**config.mk**
```make
export PLATFORM = ihp-sg13g2
export DESIGN_NAME = pattern_gen
export DESIGN_NICKNAME = d
export VERILOG_FILES = /design/src/rtl/pattern_gen.sv
export SDC_FILE = /design/constraint.sdc
export NUM_CORES = 1
export LEC_CHECK = 0
export CORE_UTILIZATION = 55
export CTS_CLUSTER_SIZE = 4
export DETAILED_ROUTE_END_ITERATION = 6
export DONT_BUFFER_PORTS = 1
export HOLD_SLACK_MARGIN = 0.12
export PLACE_DENSITY = 0.85
export SYNTH_ARGS = -nofsm -noshare
export SYNTH_HDL_FRONTEND = slang
export SYNTH_SLANG_ARGS = --single-unit
```
**constraint.sdc**
```tcl
create_clock -name clk_i -period 1.4 [get_ports clk_i]
set_input_delay 0.14 -clock clk_i [delete_from_list [all_inputs] [get_ports clk_i]]
set_output_delay 0.14 -clock clk_i [all_outputs]
set_load 0.05 [all_outputs]
```
**src/rtl/pattern_gen.sv**
```systemverilog
// pattern_gen: test-pattern source for the DVI transmitter.
//
// The block takes the pixel coordinate from the sync generator and returns its RGB colour
// one pixel-clock cycle later. Patterns are colour bars, checkerboard, gradient and an
// optional bouncing box. A debounced push-button steps the pattern, and a step takes
// effect only at the frame boundary.
//
// Optional feature: define PATTERN_GEN_BOX_EN to compile in the bouncing-box mode (four
// modes). Without it there are three modes and mode_o never reads 3.
//
// Ports:
//   clk_i    pixel clock, rising edge
//   rst_ni   asynchronous active-low reset
//   x_i      current pixel x
//   y_i      current pixel y
//   next_i   raw push-button, high = pressed (asynchronous)
//   red_o    registered red for the coordinate sampled on the previous edge
//   green_o  registered green
//   blue_o   registered blue
//   mode_o   active pattern: 0 bars, 1 checker, 2 gradient, 3 box
//   frame_o  one-cycle pulse, registered copy of the frame tick
module pattern_gen #(
  parameter int unsigned H_ACTIVE        = 640,
  parameter int unsigned V_ACTIVE        = 480,
  parameter int unsigned BOX_SIZE        = 32,
  parameter int unsigned BOX_SPEED       = 4,
  parameter int unsigned DEBOUNCE_CYCLES = 16,
  parameter int unsigned X_POS_W         = 10,
  parameter int unsigned Y_POS_W         = 10,
  parameter int unsigned COLOR_W         = 8
) (
  input  logic               clk_i,
  input  logic               rst_ni,
  input  logic [X_POS_W-1:0] x_i,
  input  logic [Y_POS_W-1:0] y_i,
  input  logic               next_i,
  output logic [COLOR_W-1:0] red_o,
  output logic [COLOR_W-1:0] green_o,
  output logic [COLOR_W-1:0] blue_o,
  output logic [1:0]         mode_o,
  output logic               frame_o
);

  localparam int unsigned BAR_W = H_ACTIVE / 8;
  localparam int unsigned CNT_W = $clog2(DEBOUNCE_CYCLES);
`ifdef PATTERN_GEN_BOX_EN
  localparam logic [1:0] LAST_MODE = 2'd3;
`else
  localparam logic [1:0] LAST_MODE = 2'd2;
`endif

  // Button synchronizer and debouncer
  logic             sync_ff1;
  logic             sync_ff2;
  logic             db_level;
  logic [CNT_W-1:0] db_cnt;
  logic             db_hit;
  logic             db_rise;

  // Mode control
  logic       pending;
  logic [1:0] mode;
  logic       tick;
  logic       mode_step;

  // Colour datapath
  logic               visible;
  logic [2:0]         bar_idx;
  logic [COLOR_W-1:0] red_d;
  logic [COLOR_W-1:0] green_d;
  logic [COLOR_W-1:0] blue_d;

  assign tick = (x_i == '0) && (32'(y_i) == V_ACTIVE);

  // The synchronized value has differed from the debounced level for DEBOUNCE_CYCLES edges
  assign db_hit  = (sync_ff2 != db_level) && (db_cnt == CNT_W'(DEBOUNCE_CYCLES - 1));
  assign db_rise = db_hit && sync_ff2;

  // A press landing in the same cycle as the tick still counts for this frame
  assign mode_step = tick && (pending || db_rise);

  always_ff @(posedge clk_i or negedge rst_ni) begin
    if (!rst_ni) begin
      sync_ff1 <= 1'b0;
      sync_ff2 <= 1'b0;
      db_level <= 1'b0;
      db_cnt   <= '0;
    end else begin
      sync_ff1 <= next_i;
      sync_ff2 <= sync_ff1;
      if (sync_ff2 == db_level) begin
        db_cnt <= '0;
      end else if (db_hit) begin
        db_level <= sync_ff2;
        db_cnt   <= '0;
      end else begin
        db_cnt <= db_cnt + CNT_W'(1);
      end
    end
  end

  always_ff @(posedge clk_i or negedge rst_ni) begin
    if (!rst_ni) begin
      pending <= 1'b0;
      mode    <= 2'd0;
      frame_o <= 1'b0;
    end else begin
      frame_o <= tick;
      if (mode_step) begin
        pending <= 1'b0;
        mode    <= (mode == LAST_MODE) ? 2'd0 : mode + 2'd1;
      end else if (db_rise) begin
        // Extra presses while one is already pending are absorbed here
        pending <= 1'b1;
      end
    end
  end

  assign mode_o = mode;

`ifdef PATTERN_GEN_BOX_EN
  localparam logic [X_POS_W:0] LIMIT_X = (X_POS_W + 1)'(H_ACTIVE - BOX_SIZE);
  localparam logic [Y_POS_W:0] LIMIT_Y = (Y_POS_W + 1)'(V_ACTIVE - BOX_SIZE);
  localparam logic [X_POS_W:0] SPEED_X = (X_POS_W + 1)'(BOX_SPEED);
  localparam logic [Y_POS_W:0] SPEED_Y = (Y_POS_W + 1)'(BOX_SPEED);

  logic [X_POS_W:0] box_x;
  logic [Y_POS_W:0] box_y;
  logic             box_x_neg;
  logic             box_y_neg;
  logic             in_box;

  // One extra bit of headroom keeps box + speed from wrapping near the right/bottom edge
  always_ff @(posedge clk_i or negedge rst_ni) begin
    if (!rst_ni) begin
      box_x     <= '0;
      box_y     <= '0;
      box_x_neg <= 1'b0;
      box_y_neg <= 1'b0;
    end else if (tick) begin
      if (!box_x_neg) begin
        if (box_x + SPEED_X >= LIMIT_X) begin
          box_x     <= LIMIT_X;
          box_x_neg <= 1'b1;
        end else begin
          box_x <= box_x + SPEED_X;
        end
      end else if (box_x <= SPEED_X) begin
        box_x     <= '0;
        box_x_neg <= 1'b0;
      end else begin
        box_x <= box_x - SPEED_X;
      end

      if (!box_y_neg) begin
        if (box_y + SPEED_Y >= LIMIT_Y) begin
          box_y     <= LIMIT_Y;
          box_y_neg <= 1'b1;
        end else begin
          box_y <= box_y + SPEED_Y;
        end
      end else if (box_y <= SPEED_Y) begin
        box_y     <= '0;
        box_y_neg <= 1'b0;
      end else begin
        box_y <= box_y - SPEED_Y;
      end
    end
  end

  assign in_box = (32'(x_i) >= 32'(box_x)) && (32'(x_i) < 32'(box_x) + BOX_SIZE) &&
                  (32'(y_i) >= 32'(box_y)) && (32'(y_i) < 32'(box_y) + BOX_SIZE);
`endif

  assign visible = (32'(x_i) < H_ACTIVE) && (32'(y_i) < V_ACTIVE);
  assign bar_idx = 3'(32'(x_i) / BAR_W);

  always_comb begin
    red_d   = '0;
    green_d = '0;
    blue_d  = '0;
    if (visible) begin
      case (mode)
        2'd0: begin
          // Bar order white, yellow, cyan, green, magenta, red, blue, black maps onto
          // the inverted index bits: red ~[1], green ~[2], blue ~[0]
          red_d   = {COLOR_W{~bar_idx[1]}};
          green_d = {COLOR_W{~bar_idx[2]}};
          blue_d  = {COLOR_W{~bar_idx[0]}};
        end
        2'd1: begin
          red_d   = {COLOR_W{x_i[5] ^ y_i[5]}};
          green_d = {COLOR_W{x_i[5] ^ y_i[5]}};
          blue_d  = {COLOR_W{x_i[5] ^ y_i[5]}};
        end
        2'd2: begin
          red_d   = COLOR_W'(x_i);
          green_d = COLOR_W'(y_i);
          blue_d  = COLOR_W'(32'(x_i) + 32'(y_i));
        end
`ifdef PATTERN_GEN_BOX_EN
        2'd3: begin
          red_d = {COLOR_W{in_box}};
        end
`endif
        default: ;
      endcase
    end
  end

  always_ff @(posedge clk_i or negedge rst_ni) begin
    if (!rst_ni) begin
      red_o   <= '0;
      green_o <= '0;
      blue_o  <= '0;
    end else begin
      red_o   <= red_d;
      green_o <= green_d;
      blue_o  <= blue_d;
    end
  end

endmodule

```
**Yosys cells after proc, flatten, opt, wreduce, memory -nomap -nowiden**

Index checks and enable logic that the tools add are counted.
Widths: inputs -> output; s select.

- Order comparisons: 2
- Add/subtract/negate cells: 3
- Eq/ne operators: 6
- Reduce and logical (&&, ||, !) cells: 10
- Multiplexer cells: 11
- Div/mod/pow operators: 1
- Bitwise logic cells: 5

Operators with widths:

| kind | count |
|---|---|
| $pmux 8 s3 | 3 |
| $div 10x7->32 const B | 1 |
| $mux 8 | 3 |
| $eq 10x9->1 const B | 1 |
| $logic_not 10->1 | 1 |
| $lt 10x10->1 const B | 1 |
| $lt 10x9->1 const B | 1 |
| $add 8x8->8 | 1 |
| $mux 4 | 2 |
| $logic_and 1x1->1 | 5 |
| $add 4x1->4 const B | 1 |
| $eq 4x4->1 const B | 1 |
| $not 1->1 | 4 |
| $add 2x1->2 const B | 1 |
| $eq 2x1->1 const B | 1 |
| $eq 2x2->1 const B | 1 |
| $logic_not 2->1 | 1 |
| $mux 1 | 2 |
| $mux 2 | 1 |
| $reduce_and 2->1 | 1 |
| $reduce_bool 2->1 | 1 |
| $eq 1x1->1 | 1 |
| $logic_or 1x1->1 | 1 |
| $ne 1x1->1 | 1 |
| $xor 1x1->1 | 1 |

- Word-level logic and storage cells: 48
- Register bits after elaboration: 35
- Input bits: 23
- Output and inout port bits: 27

**Depth between registers and ports, before layout**

Gate-level depths: netlist (run 1).

- Word-level depth: 6
- Gate-level depth with buffers: 8

**Worst setup path after synthesis (run 1)**

No wires, ideal clock.

- Path type: input to register
- Start point: input x_i[7]
- End point: register blue_o[7]
- Path slack: 0.289 ns
- Stages: 8
- Buffers on the path: 1
- Library setup time: 0.132 ns
- Arrival: 0.978 ns
- Path through: buf_8 nor2b_2 mux2_1 o21ai_1 a221oi_1 o21ai_1 or2_1 nand4_1

- Word-level cells in the longest chain between the ends: 4
- Elaborated cells between the ends (all ways): 7
- Those cells by class: 1 x add/sub; 1 x div; 1 x order compare; 2 x mux; 1 x bitwise; 1 x reduce/logical

RTL lines:

| item | RTL line | RTL |
|---|---|---|
| start, declared | 34 | `input logic [X_POS_W-1:0] x_i,` |
| $div 10x7->32 | 176 | `assign bar_idx = 3'(32'(x_i) / BAR_W);` |
| $not 1->1 | 189 | `blue_d = {COLOR_W{~bar_idx[0]}};` |
| $pmux 8 s3 | 183 | `case (mode)` |
| $mux 8 * | 182 | `if (visible) begin` |
| named net blue_d[7] | 71 | `logic [COLOR_W-1:0] blue_d;` |
| end signal, assigned | 219 | `blue_o <= blue_d;` |
| end, declared | 39 | `output logic [COLOR_W-1:0] blue_o,` |

The timed path passes the listed nets; every way through them passes the cells marked *.
A chain may end at the register's enable or synchronous reset.

**Worst setup path after layout (run 1)**

- Start point: input x_i[7]
- End point: register frame_o

- Word-level cells in the longest chain between the ends: 2

RTL lines:

| item | RTL line | RTL |
|---|---|---|
| $logic_not 10->1 | 73 | `assign tick = (x_i == '0) && (32'(y_i) == V_ACTIVE);` |
| $logic_and 1x1->1 | 73 |  |
| named net tick | 63 | `logic tick;` |
| end signal, assigned | 108 | `frame_o <= tick;` |
| end, declared | 41 | `output logic frame_o` |

The timed path passes the listed nets, and every way through them passes these cells.

==> results of run 1 <==
## worst max-delay path: cells and delay by family
kind                   cells  cell delay [ps]
buffers and inverters      2              800
and+or+nand+nor            3              490
## sequential cells by signal, summed over array words and instances, names as in the netlist
| register | cells |
|---|---|
| blue_o | 8 |
| db_cnt | 4 |
| db_level | 1 |
| frame_o | 1 |
| green_o | 8 |
| mode_o | 2 |
| pending | 1 |
| red_o | 8 |
| sync_ff1 | 1 |
| sync_ff2 | 1 |
## final timing paths
check,startpoint,endpoint,depth (start not counted)
worst min register to register,sync_ff1,sync_ff2,0
max in group asynchronous,rst_ni,green_o[0],4
min in group asynchronous,rst_ni,db_cnt[2],2
worst min-delay path,y_i[9],green_o[6],2
worst max-delay path,x_i[7],frame_o,5
worst max register to register,mode_o[0],green_o[0],5
## power by group
part	switching (mW)	total, mW	internal [mW]
Combinational	0.0960	0.183	0.0871
Clock	0.231	0.477	0.246
Sequential	0.0922	1.50	1.41
## layout make-up
class / instances / area (sq um)
fillers: 289 / 2040
multi-input cells: 153 / 1480
repair buffers: 36 / 443
clock buffers: 9 / 131
clock inverters: 5 / 27.2
inverters: 8 / 45.4
flip-flops and latches: 35 / 1710
## layer usage
layer | wire, um | vias up
Metal4 | 272 | 5
Metal1 | - | 806
Metal3 | 3000 | 51
Metal5 | 12 | -
Metal2 | 3390 | 712
## cell usage after synthesis, drive strengths merged, types with 4 or more instances
cell type / instances / area (sq um)
dfrbpq: 35 / 1710
xor2: 8 / 116
nand4: 5 / 54.4
a21oi: 26 / 236
inv: 8 / 45.4
o21ai: 20 / 181
xnor2: 9 / 131
nand2: 30 / 218
buf: 12 / 129
nor2: 20 / 145
nor2b: 4 / 43.5
nor3: 4 / 36.3
or2: 4 / 36.3
## cell families after synthesis
| group | after synthesis | synth area share |
|---|---|---|
| and+or+nand+nor | 80 | 0.200 |
| AOI/OAI and AO/OA | 53 | 0.150 |
| DFF | 35 | 0.509 |
| buffers and inverters | 20 | 0.0517 |
| xor gates and xnor gates | 17 | 0.0732 |
| muxes | 3 | 0.0162 |
## layout by cell type, fill, tap and decap left out, types with 2 or more instances in the layout
cell type	Yosys	final
nor4_1	3	3
xnor2_1	9	9
nor2b_2	2	2
nand2_1	30	30
and2_1	2	2
a21oi_1	26	26
a21o_1	3	3
dlygate4sd3_1	0	20
nand4_1	5	5
nor2b_1	2	2
mux2_1	3	3
nor3_1	4	4
a221oi_1	2	2
buf_4	1	9
dfrbpq_1	35	35
or2_1	4	4
o21ai_1	20	20
nor2_1	20	20
inv_1	7	12
nand3_1	3	3
xor2_1	8	8
a22oi_1	2	2
buf_1	8	16
==> results.md, run 1 <==
* Core area at 5880 sq um
* Io pins at 50
* Vias in the first global route at 1656
* Post-synthesis cell area at 3370 sq um
* Max-fanout violation count at 0
* CP Data Arrival Time at 1430 ps
* Fin. Hold Viols at 0
* Skew-Pair Late Insertion Delay at 220 ps
* Min-Delay Path Class: in2reg
* Hold_ws at 161 ps
* Fin util at 0.653
* Avg WL per Cell at 27.1 um
* Largest net degree at the start of global routing at 36
* Status: finished clean
* Max FO, Critical Path at 7
* Total track usage at 0.0748
* Measured slew at the worst slew-check pin at 423 ps
* Floorplan row count at 20
* R2R setup slack at 270 ps
* RSZ-0062 raised after global routing: false
* Metal2 Track Usage GR at 0.185
* # hold bufs at CTS at 20
* Ratio of cells with drive above 1 in the final layout at 0.0528
* Synth cell types at 30
* Power Density at 563 nW/um^2
* Die area at 12800 sq um
* Diodes inserted at 0
* IO buf count at 0
* DR iter-0 viols at 164
* Worst Skew at 7.47 ps
* Setup TNS at 0 ps
* Fmax at 0.750 GHz
* Starting Density at 0.573
* N_taps at 0
* First-pass GRT wire length at 10.5 mm
* Antenna viol nets, final at 0
* Post-synthesis cell count at 208
* Setup Buffers After CTS at 0
* Final non-filler cell total at 246
* Worst rel slew slack at 0.831
* Fin worst setup slack at 65.8 ps
* Final setup viols at 0
* GR Metal3 Demand/Resource at 0.118
* Busiest metal layer after global routing: Metal2
* GP Congestion at 0.501
* 1st-pass router iterations at 4
* Ys flop type: dfrbpq_1
* Sequential fraction of the synthesis area at 0.509
* Startpoint type of the worst setup path: primary input
* #FFs+latches synth at 35
* Vias/cell at 6.40
* Critical path class: in2reg
* H-tree depth at 3
* Tmin final at 1330 ps
* Final WL at 6.67 mm
* Critical Path Sink Type: register
* Final period util at 0.953
* CTS resizes at 0
* CP cell instances: dlygate4sd3_1 -> nor4_1 -> nand4_1 -> nor2_1 -> dlygate4sd3_1
* DP Area at 3310 sq um
* P&R area growth vs syn at 14.0%
* DP HPWL at 4.41 mm
* Max-Cap Viols at 0
* Final Cell Area at 3840 sq um
* VDD IR max at 2.48 mV
* Leak Pwr at 150 nW
* CP most frequent cell: dlygate4sd3_1
* Synth warnings at 1
* Synthesized Nets at 231
* Root Driver: buf_4
* DIE WIDTH at 113 um
* Worst Path Required at 1500 ps
* Worst-path clk slew at 40 ps
* Worst path slowest cell: dlygate4sd3_1
* Max Slew Vio Count at 0
* Antenna violations before repair at 0
* Die Ht at 113 um
* Via count at 1574
* Overall Power at 2.16 mW
* Clock Sinks at 35
* Clock buffer depth at 2
* Syn_area_per_cell at 16.2 sq um
* Congestion Overflow GR at 0
* TritonCTS buffer count at 9
* Crit path largest cell delay at 400 ps
* Metal4 Use GR at 0.00530
* Cells after DPL at 206
* Final #Nets at 266
* CTS tree: done
* Place WS at 205 ps
* DRC at 0
Power figures use the tool's default switching activity.
==> run 2, diff against run 1 <==
==> config.mk (replaced) <==
export PLATFORM = ihp-sg13g2
export DESIGN_NAME = pattern_gen
export DESIGN_NICKNAME = d
export VERILOG_FILES = /design/src/rtl/pattern_gen.sv
export SDC_FILE = /design/constraint.sdc
export NUM_CORES = 1
export LEC_CHECK = 0
export BUFFER_PORTS_ARGS = -buffer_cell sg13g2_buf_2
export CORE_UTILIZATION = 54
export CTS_CLUSTER_SIZE = 4
export DETAILED_ROUTE_END_ITERATION = 6
export HOLD_SLACK_MARGIN = 0.12
export PLACE_DENSITY = 0.94
export SETUP_SLACK_MARGIN = 0.4
export SYNTH_ARGS = -nofsm -noshare
export SYNTH_HDL_FRONTEND = slang
export SYNTH_SLANG_ARGS = --single-unit
==> results.md, run 2 (synthesis results as in run 1) <==
* N_taps at 0 (unchanged)
* VDD IR max at 4.29 mV (was 2.48 mV)
* CP most frequent cell: o21ai_1 (was dlygate4sd3_1)
* Worst-path clk slew at 50 ps (was 40 ps)
* Fin. Hold Viols at 0 (unchanged)
* Fmax at 0.965 GHz (was 0.750 GHz)
* DP HPWL at 4.89 mm (was 4.41 mm)
* RSZ-0062 raised after global routing: true (was false)
* CP cell instances: buf_16 -> and3_1 -> o21ai_1 -> a221oi_1 -> buf_2 -> o21ai_1 -> and3_2 -> or4_1 -> nand4_1 (was dlygate4sd3_1 -> nor4_1 -> nand4_1 -> nor2_1 -> dlygate4sd3_1)
* Root Driver: buf_4 (unchanged)
* Die Ht at 114 um (was 113 um)
* Vias/cell at 6.17 (was 6.40)
* Starting Density at 0.566 (was 0.573)
* Total track usage at 0.0751 (was 0.0748)
* Metal4 WL at 672 um (was 272 um)
* CP bufs+invs at 2 (unchanged)
* Wire length on Metal2 at 4.34 mm (was 3.39 mm)
* Clock buffer depth at 2 (unchanged)
* Max FO, Critical Path at 5 (was 7)
* Core area at 5950 sq um (was 5880 sq um)
* P&R area growth vs syn at 38.1% (was 14.0%)
* Final Cell Area at 4650 sq um (was 3840 sq um)
* Antenna viol nets, final at 0 (unchanged)
* Max-fanout violation count at 0 (unchanged)
* Startpoint type of the worst setup path: primary input (unchanged)
* DRC at 0 (unchanged)
* Antenna violations before repair at 0 (unchanged)
* Max Slew Vio Count at 0 (unchanged)
* Clock Sinks at 35 (unchanged)
* Diodes inserted at 0 (unchanged)
* Cells after DPL at 264 (was 206)
* Critical Path Sink Type: register (unchanged)
* TritonCTS buffer count at 9 (unchanged)
* Leak Pwr at 124 nW (was 150 nW)
* Most frequent cells in the layout: buf_2 (49), buf_1 (37), nand2_1 (30), dfrbpq_1 (30) (was dfrbpq_1 (35), nand2_1 (30), a21oi_1 (26))
* Measured slew at the worst slew-check pin at 234 ps (was 423 ps)
* Status: finished clean (unchanged)
* Min-Delay Path Class: in2async (was in2reg)
* Reg2reg path depth at 6 (was 5)
* Die area at 13000 sq um (was 12800 sq um)
* IO buf count at 49 (was 0)
* DIE WIDTH at 114 um (was 113 um)
* Fin worst setup slack at 363 ps (was 65.8 ps)
* First-pass GRT wire length at 10.7 mm (was 10.5 mm)
* DP Area at 3830 sq um (was 3310 sq um)
* GP Congestion at 0.489 (was 0.501)
* Worst reg2reg path endpoint: blue_o[7] (was green_o[0])
* Critical path class: in2reg (unchanged)
* CTS tree: done (unchanged)
* Crit path largest cell delay at 180 ps (was 400 ps)
* Biggest regs: blue_o: 8 flops, green_o: 8 flops, red_o: 8 flops (unchanged)
* CP Data Arrival Time at 1130 ps (was 1430 ps)
* Setup TNS at 0 ps (unchanged)
* Avg WL per Cell at 25.4 um (was 27.1 um)
* DR iter-0 viols at 276 (was 164)
* Final non-filler cell total at 318 (was 246)
* Via count at 1962 (was 1574)
* Congestion Overflow GR at 0 (unchanged)
* Largest net degree at the start of global routing at 9 (was 36)
* R2r startpoint: mode_o[1] (was mode_o[0])
* Final period util at 0.741 (was 0.953)
* Max-Cap Viols at 0 (unchanged)
* Floorplan row count at 20 (unchanged)
* Tmin final at 1040 ps (was 1330 ps)
* 1st-pass router iterations at 5 (was 4)
* Worst Skew at 6.77 ps (was 7.47 ps)
* H-tree depth at 3 (unchanged)
* Fillers at 219 (was 289)
* Skew-Pair Late Insertion Delay at 230 ps (was 220 ps)
* Worst path slowest cell: and3_2 (was dlygate4sd3_1)
* Final #Nets at 336 (was 266)
* Final setup viols at 0 (unchanged)
* Place WS at 86.3 ps (was 205 ps)
* Vias in the first global route at 1769 (was 1656)
* Final WL at 8.06 mm (was 6.67 mm)
* Power Density at 498 nW/um^2 (was 563 nW/um^2)
* Overall Power at 2.32 mW (was 2.16 mW)
* DR WL Metal3 at 3.06 mm (was 3.00 mm)
* Io pins at 50 (unchanged)
* CP delay by family, top: simple AND/OR/NAND/NOR gates (was buffers and inverters)
* Commonest non-fill, non-tap cell in the layout: buf_2 (was dfrbpq_1)
* Ratio of cells with drive above 1 in the final layout at 0.286 (was 0.0528)
* R2R setup slack at 420 ps (was 270 ps)
* Worst rel slew slack at 0.907 (was 0.831)
* Worst Path Required at 1490 ps (was 1500 ps)
run 2: cell count changes in the layout (fill, tap and decap cells not counted), sizes merged:
cell / delta
dlygate4sd3: -10
buf: +82
run 2: how the worst max path moves through the flow:
stage,from,end,slack [ps],cells after the start
after global routing,y_i[0],blue_o[7],300,9
after global placement,y_i[0],blue_o[7],130,8
after detailed placement,y_i[0],blue_o[7],90,8
after CTS,y_i[0],blue_o[7],400,9
final,y_i[0],blue_o[7],360,9
after floorplan,x_i[7],blue_o[7],300,8
run 2: worst register-to-register path, stage by stage (launching register included):
cell and delay [ps]:
dfrbpq_2 210, nor2b_2 160, buf_1 110, buf_1 90, nand2_1 50, or4_1 200, nand4_1 50
run 2: through the flow:
| step | utilization | hold slack (ps) |
|---|---|---|
| 3_5_place_dp | 0.644 | 184 |
| 6_report | 0.782 | 141 |
| 2_1_floorplan | - | 172 |
| 5_1_grt | 0.782 | 133 |
| 3_3_place_gp | 0.644 | 185 |
| 4_1_cts | 0.708 | 121 |
run 2: repair_timing:
item,in CTS,in global routing
cloned,0,0
hold endpoints to repair,5,5
resized for setup,5,36
hold buffers,5,5
setup buffers,11,17
pin swaps,4,20
setup endpoints to repair,22,20
run 2: layout make-up:
cell class	count	area (sq um)	share of cell area
Clock inverter	5	27.2	0.00585
Multi-Input combinational cell	153	1550	0.332
Clock buffer	11	145	0.0312
Timing Repair Buffer	106	1160	0.250
Inverter	8	47.2	0.0101
Sequential cell	35	1720	0.370
run 2: report_power, final:
| part | total [mW] | switching, mW | internal, mW |
|---|---|---|---|
| clock | 0.506 | 0.244 | 0.262 |
| combinational | 0.388 | 0.227 | 0.161 |
| sequential | 1.42 | 0.0121 | 1.41 |
| total | 2.32 | 0.483 | 1.84 |
run 2: routing by layer:
layer   vias to the layer above  share of wire  GRT usage
Metal5                        -              0          0
Metal4                        0          0.083    0.00111
Metal3                      121           0.38      0.108
Metal2                      889           0.54      0.203
Metal1                      952              -          -
